`src/rtl/fsm_seg_display_if.sv`:
```
// fsm_seg_display_if: display-stage control inputs and registered display outputs
interface fsm_seg_display_if;
  logic       ena;
  logic [1:0] state_in;
  logic       done_in;
  logic       clr_runs;
  logic [7:0] seg_out;
  logic [3:0] run_count;
  logic       overflow;
  modport master(output ena, state_in, done_in, clr_runs, input seg_out, run_count, overflow);
  modport slave(input ena, state_in, done_in, clr_runs, output seg_out, run_count, overflow);
endinterface

```
`src/rtl/fsm_seg_display.sv`:
```
// fsm_seg_display: 7-segment run counter with blinking dp, completion flash and sticky error glyph
module fsm_seg_display #(
  parameter logic [23:0] BLINK_DIV   = 24'd10_000_000,
  parameter logic [7:0]  HOLD_CYCLES = 8'd4
) (
  input logic               clk,
  input logic               rst_n,
  fsm_seg_display_if.slave  bus
);
  localparam logic [111:0] GLYPHS = {7'h71, 7'h79, 7'h5E, 7'h39, 7'h7C, 7'h77, 7'h6F, 7'h7F,
                                     7'h07, 7'h7D, 7'h6D, 7'h66, 7'h4F, 7'h5B, 7'h06, 7'h3F};
  logic        done_prev, err, flash, blink_ph;
  logic [7:0]  hold;
  logic [23:0] blink_cnt;
  logic        ev, err_n, flash_n, counting, blink_wrap;
  logic [3:0]  cnt_n;
  logic [6:0]  hex;
  // a clear discards a coincident done edge, so ev already excludes it
  always_comb begin
    ev         = bus.done_in & ~done_prev & ~bus.clr_runs;
    counting   = bus.ena & (bus.state_in == 2'b01);
    blink_wrap = blink_cnt == BLINK_DIV - 24'd1;
    cnt_n      = bus.clr_runs ? 4'd0 : ev ? bus.run_count + 4'd1 : bus.run_count;
    err_n      = bus.clr_runs ? 1'b0 : err | (bus.state_in == 2'b11);
    flash_n    = ev | (flash & (hold != 8'd0));
    hex        = GLYPHS[7'(cnt_n) * 7'd7 +: 7];
  end
  always_ff @(posedge clk) begin
    if (!rst_n) begin
      done_prev     <= 1'b0;
      err           <= 1'b0;
      flash         <= 1'b0;
      hold          <= 8'd0;
      blink_cnt     <= 24'd0;
      blink_ph      <= 1'b1;
      bus.run_count <= 4'd0;
      bus.overflow  <= 1'b0;
      bus.seg_out   <= 8'h00;
    end else begin
      done_prev <= bus.done_in;
      if (bus.ena) begin
        bus.run_count <= cnt_n;
        bus.overflow  <= bus.clr_runs ? 1'b0 : bus.overflow | (ev & (bus.run_count == 4'hF));
        err           <= err_n;
        flash         <= flash_n;
        hold          <= ev ? HOLD_CYCLES - 8'd1 : (hold != 8'd0) ? hold - 8'd1 : 8'd0;
        blink_cnt     <= (!counting || blink_wrap) ? 24'd0 : blink_cnt + 24'd1;
        blink_ph      <= !counting ? 1'b1 : blink_wrap ? ~blink_ph : blink_ph;
      end
      bus.seg_out <= !bus.ena ? 8'h00 : (!bus.clr_runs && (err | (bus.state_in == 2'b11))) ? 8'hF9 :
                     flash_n ? 8'hFF : {counting & blink_ph, hex};
    end
  end
endmodule

```
`src/flat_wrapper.sv`:
```
// flat-port wrapper written by rule: the top's interface ports become plain ports
module fsm_seg_display_flat 
#(
  parameter logic [23:0] BLINK_DIV   = 24'd10_000_000,
  parameter logic [7:0]  HOLD_CYCLES = 8'd4
)
  (clk, rst_n, bus_ena, bus_state_in, bus_done_in, bus_clr_runs, bus_seg_out, bus_run_count, bus_overflow);
  fsm_seg_display_if bus_i ();
  input logic clk;
  input logic rst_n;
  input wire logic [$bits(bus_i.ena)-1:0] bus_ena;
  input wire logic [$bits(bus_i.state_in)-1:0] bus_state_in;
  input wire logic [$bits(bus_i.done_in)-1:0] bus_done_in;
  input wire logic [$bits(bus_i.clr_runs)-1:0] bus_clr_runs;
  output wire logic [$bits(bus_i.seg_out)-1:0] bus_seg_out;
  output wire logic [$bits(bus_i.run_count)-1:0] bus_run_count;
  output wire logic [$bits(bus_i.overflow)-1:0] bus_overflow;
  assign bus_i.ena = bus_ena;
  assign bus_i.state_in = bus_state_in;
  assign bus_i.done_in = bus_done_in;
  assign bus_i.clr_runs = bus_clr_runs;
  assign bus_seg_out = bus_i.seg_out;
  assign bus_run_count = bus_i.run_count;
  assign bus_overflow = bus_i.overflow;
  fsm_seg_display #(.BLINK_DIV(BLINK_DIV), .HOLD_CYCLES(HOLD_CYCLES)) u_core (.clk(clk), .rst_n(rst_n), .bus(bus_i));
endmodule
```
`config.mk`:
```
export PLATFORM = ihp-sg13g2
export DESIGN_NAME = fsm_seg_display_flat
export DESIGN_NICKNAME = d
export VERILOG_FILES = /design/src/rtl/fsm_seg_display_if.sv /design/src/rtl/fsm_seg_display.sv /design/src/flat_wrapper.sv
export SDC_FILE = /design/constraint.sdc
export NUM_CORES = 1
export LEC_CHECK = 0
export BUFFER_PORTS_ARGS = -buffer_cell sg13g2_buf_2
export CELL_PAD_IN_SITES_DETAIL_PLACEMENT = 1
export CELL_PAD_IN_SITES_GLOBAL_PLACEMENT = 2
export CORE_ASPECT_RATIO = 0.75
export CORE_UTILIZATION = 30
export CTS_CLUSTER_SIZE = 4
export DETAILED_ROUTE_END_ITERATION = 10
export GPL_ROUTABILITY_DRIVEN = 0
export PLACE_DENSITY = 0.69
export SKIP_LAST_GASP = 1
export SYNTH_ARGS = -nofsm -noshare
export SYNTH_HDL_FRONTEND = slang
export SYNTH_SLANG_ARGS = --single-unit
```
`constraint.sdc`:
```
create_clock -name clk -period 2.6 [get_ports clk]
set_input_delay 0.52 -clock clk [delete_from_list [all_inputs] [get_ports clk]]
set_output_delay 0.52 -clock clk [all_outputs]
set_load 0.05 [all_outputs]
```
---- Yosys cells after proc, flatten, opt, wreduce, memory -nomap -nowiden ----
Cells that the tools add are included.
storage, ports and cells
  logic and storage cells ................. 53
  bits in registers ....................... 49
  bits of input ports ..................... 7
operators by class
  multiply operators ...................... 1
  bitwise gates (word level) .............. 14
  shifts and indexed selects .............. 1
  multiplexer cells ....................... 11
  reductions and logical operators ........ 8
  add/subtract/negate cells ............... 3
  eq/ne operators ......................... 5
operator list
  operator                  count
  $shiftx 112x8->7 const A  1
  $mux 8                    4
  $add 24x1->24 const B     1
  $eq 24x24->1 const B      1
  $mux 24                   1
  $mux 4                    2
  $reduce_bool 8->1         1
  $sub 8x1->8 const B       1
  $mul 4x3->7 const B       1
  $and 1x1->1               6
  $not 1->1                 5
  $add 4x1->4 const B       1
  $eq 4x4->1 const B        1
  $mux 1                    4
  $reduce_and 2->1          2
  $or 1x1->1                3
  $reduce_or 3->1           1
  $eq 2x1->1 const B        1
  $eq 2x2->1 const B        1
  $logic_not 1->1           2
  $ne 2x2->1 const B        1
  $logic_and 1x1->1         1
  $logic_or 1x1->1          1

---- Logic depth before layout (Yosys ltp) ----
  word-level depth ........................ 9
  mapped depth ............................ 8
  mapped depth without buffers ............ 6

---- Least setup slack after synthesis ----
OpenSTA, ideal clock, no wires.
  path type ............................... input port to flip-flop
  start point ............................. in bus_ena
  end point ............................... reg u_core.blink_cnt[14]
  cell stages on the path ................. 8
  buffers on the path ..................... 2
  setup slack ............................. 1.058 ns
  setup time .............................. 0.117 ns
  arrival ................................. 1.425 ns
  cells stage by stage .................... buf_4 -> inv_8 -> nor3_2 -> nand2_1 -> or2_1 -> buf_8 -> nor4_1 -> a21o_1
on the way
  longest elaborated chain between the ends .. 4
ends and longest elaborated chain
  what                  line                   text
  start, declared       flat_wrapper.sv:11     input wire logic [$bits(bus_i.ena)-1:0] bus_ena;
  $and 1x1->1           fsm_seg_display.sv:21  counting = bus.ena & (bus.state_in == 2'b01);
  $logic_not 1->1       fsm_seg_display.sv:47  blink_cnt <= (!counting || blink_wrap) ? 24'd0 : blink_cnt + 24'd1;
  $logic_or 1x1->1      fsm_seg_display.sv:47
  $mux 24               fsm_seg_display.sv:47
  end signal, assigned  fsm_seg_display.sv:47
  end, declared         fsm_seg_display.sv:14  logic [23:0] blink_cnt;
Parallel ways exist; a longest one is shown, timed or not.
A chain may end at the register's enable or synchronous reset.

---- Worst setup path after layout ----
  start point ............................. reg u_core.blink_cnt[0]
  end point ............................... reg u_core.blink_cnt[17]
on the way
  longest elaborated chain between the ends .. 3
  elaborated cells on any way between the ends .. 4
  classes of those cells .................. add/sub (1); eq/ne (1); mux (1); reduce/logical (1)
ends and longest elaborated chain
  what                                                                   line
  parallel branches: the longest is 2 deep, another holds $add 24x1->24  -
  $mux 24 *                                                              fsm_seg_display.sv:47
Mark *: on every way between the ends.

==> metrics.md <==
| Metric | Value |
|---|---|
| Max-fanout violation count | `0` |
| Core Footprint | `0.0174 sq mm` |
| Avg Synthesized Cell Area | `approximately 15 sq um` |
| Post-Synthesis Cell Area | `0.00532 sq mm` |
| Area Growth Syn to Fin | `14.2%` |
| Remaining DRCs | `0` |
| Die area | `0.0284 sq mm` |
| ANT nets after route | `0` |
| Most common cell on crit path | `a21o_1` |
| Dpl hpwl | `around 8 mm` |
| Fmax | `575 MHz` |
| Largest net degree at the start of global routing | `9` |
| Initial core utilization | `0.306` |
| Drt total wl | `10.2 mm` |
| Die span in x | `189 um` |
| Crit path time final | `1.74 ns` |
| First-pass GRT wire length | `about 17 mm` |
| RSZ-0062 raised after global routing | `false` |
| GR Overflow Total | `0` |
| Via count | `2,592` |
| Crit-path max FO | `8` |
| Status | `completed` |
| Ant diodes | `0` |
| Worst setup EP type | `register` |
| H-tree lvl count | `3` |
| Final net count | `446` |
| Worst-Margin Slew | `0.469 ns` |
| Hold_buf cts | `0` |
| Arrival time at the worst endpoint | `between 1.5 and 2 ns` |
| Well-tap cell count | `0` |
| Clock Skews | `0.00579 ns` |
| Chip Height | `between 150 and 200 um` |
| Critical path's slowest cell | `nor4_2` |
| Clk Latency, worst-skew pair | `0.18 ns` |
| Drt first pass iters | `4` |
| TritonCTS clock tree | `done` |
| PortBufs | `19` |
| CTS Buffer Depth | `2` |
| Setup CP Type | `register to register` |
| R2R Path Start | `u_core.blink_cnt[0]` |
| Post-synth cell types | `35` |
| Final hold vios | `0` |
| VDD IR max | `~2.1 mV` |
| Register area | `0.00240 sq mm` |
| Gr usage total | `0.0534` |
| Post-Syn Instances | `357` |
| HP Start | `u_core.hold[7]` |
| Top Ports | `20` |
| Hold Crit Class | `register to register` |
| Final setup viols | `0` |
| Post-cts repair resize count | `0` |
| Fill count | `1,288` |
| Leak Pwr | `685 nW` |
| Slew HR | `0.813` |
| Synth warnings | `1` |
| CTS Buf Count | `9` |
| Clk slew on worst S/H paths | `approximately 0.03 ns` |
| Total clock sinks | `49` |
| Sequential share of the synthesized area | `0.451` |
| Commonest non-fill, non-tap cells in the layout | `49 x dfrbpq_1, 49 x tiehi, 40 x o21ai_1, 40 x a21oi_1, 36 x nor2_1` |
| Via density | `5.84` |
| Crit path largest cell delay | `0.34 ns` |
| Cell area power density | `about 280 mW/mm^2` |
| Share of post-route cells with drive strength above 1 | `0.0788` |
| 1st-iter DRT viols | `158` |
| Worst path buffer plus inverter count | `1` |
| Placed cells | `428` |
| CP top delay family | `simple AND/OR/NAND/NOR gates` |
| Period utilization | `0.669` |
| Worst setup SP type | `register` |
| Synthesized flop and latch total | `49` |
| Multi-input logic area | `around 0.0026 sq mm` |
| Vias in the first global route | `2,828` |
| Maxcap violations | `0` |
| CP startpoint | `u_core.blink_cnt[0]` |
| Setup Fix Bufs, Post-CTS | `0` |
| Fin cells | `444` |
| Crit path required time | `2.67 ns` |
| Wire per inst | `23.1 um` |
| Slew Viols, Final | `0` |
| Final TNS setup | `0 ns` |
| Rows | `30` |
| Crit-path cells | `and4_2 > nand4_1 > nor4_2 > nor2_2 > buf_1 > a21o_1 > a21o_1` |
| Initial antenna violation count | `0` |
| CTS root buffer | `buf_8` |
==> worst paths after layout <==
path              slack, ns  cells after the start              endpoint
setup / recovery       0.86                      7  u_core.blink_cnt[17]
hold / removal         0.28                      1        u_core.hold[7]
setup reg to reg       0.86                      7  u_core.blink_cnt[17]
hold reg to reg        0.28                      1        u_core.hold[7]
==> flip-flops by register name, indices dropped and copies added, names as in the netlist <==
name,cells
u_core.hold,8
u_core.err,1
u_core.flash,1
u_core.done_prev,1
u_core.blink_cnt,24
u_core.bus.overflow,1
u_core.blink_ph,1
u_core.bus.seg_out,8
u_core.bus.run_count,4
==> routing by layer <==
metal / GRT usage / vias to the layer above / routed length [um]
Metal3: 0.0917 / 23 / 5170
Metal5: 0 / - / 0
Metal2: 0.126 / 1161 / 5010
Metal4: 0 / 0 / 65
Metal1: - / 1408 / -
==> kinds of logic after synthesis <==
kind of cell | after synthesis | synth area share
AO/OA/AOI/OAI | 98 | 0.177
XOR/XNOR | 10 | 0.0273
buffers and inverters | 37 | 0.0543
flip-flops | 49 | 0.451
multiplexers | 2 | 0.0106
other | 1 | 0.00136
AND/OR/NAND/NOR | 160 | 0.278
==> where the power goes <==
group	switching, mW	total, mW	internal, mW
clock network	0.208	0.472	0.263
logic	0.0979	0.152	0.0542
registers	0.0137	1.07	1.06
total	0.320	1.70	1.37
==> synthesized netlist by cell type, drive strengths merged <==
master  count  area [sq um]
xnor2       5          72.6
buf        16           161
and3        3          38.1
or4         1          14.5
mux4        1          38.1
nand4      11           120
and2       16           145
nor2       37           272
nor3       15           143
tiehi       1          7.26
a21oi      40           363
a22oi       8          86.8
inv        21           127
nand2b      6          54.4
a21o       10           127
or3         3          38.1
xor2        5          72.6
nor4        6          87.1
nand3      13           118
dfrbpq     49          2400
nand2      26           189
nor2b       8          72.6
o21ai      40           363
nand3b      3          38.1
mux2        1          18.1
or2         5          47.2
and4        7           103
==> area by class of cell <==
| type | count | area share |
|---|---|---|
| multi-input cells | 270 | 0.432 |
| clock buffers | 9 | 0.0350 |
| clock inverters | 7 | 0.00627 |
| tie cells | 49 | 0.0586 |
| flip-flops and latches | 49 | 0.395 |
| inverters | 21 | 0.0209 |
| repair buffers | 39 | 0.0523 |
==> worst register-to-register path: stages (launching register included) <==
cell	delay, ns
dfrbpq_1	0.25
and4_2	0.23
nand4_1	0.17
nor4_2	0.34
nor2_2	0.20
buf_1	0.19
a21o_1	0.14
a21o_1	0.11
==> metrics by stage <==
step / instance area (sq um) / power [mW] / utilization / hold WS, ns / worst slack [ns]
detailed placement: 5820 / 1.23 / 0.335 / 0.277 / 0.725
finish: 6070 / 1.70 / 0.350 / 0.280 / 0.861
global placement: 5820 / 1.23 / 0.335 / 0.274 / 0.791
floorplan: 5670 / 1.19 / - / 0.259 / 1.06
global route: 6070 / 1.77 / 0.350 / 0.297 / 0.703
CTS: 6070 / 1.72 / 0.350 / 0.287 / 0.861
(Power assumes the default switching activity.)
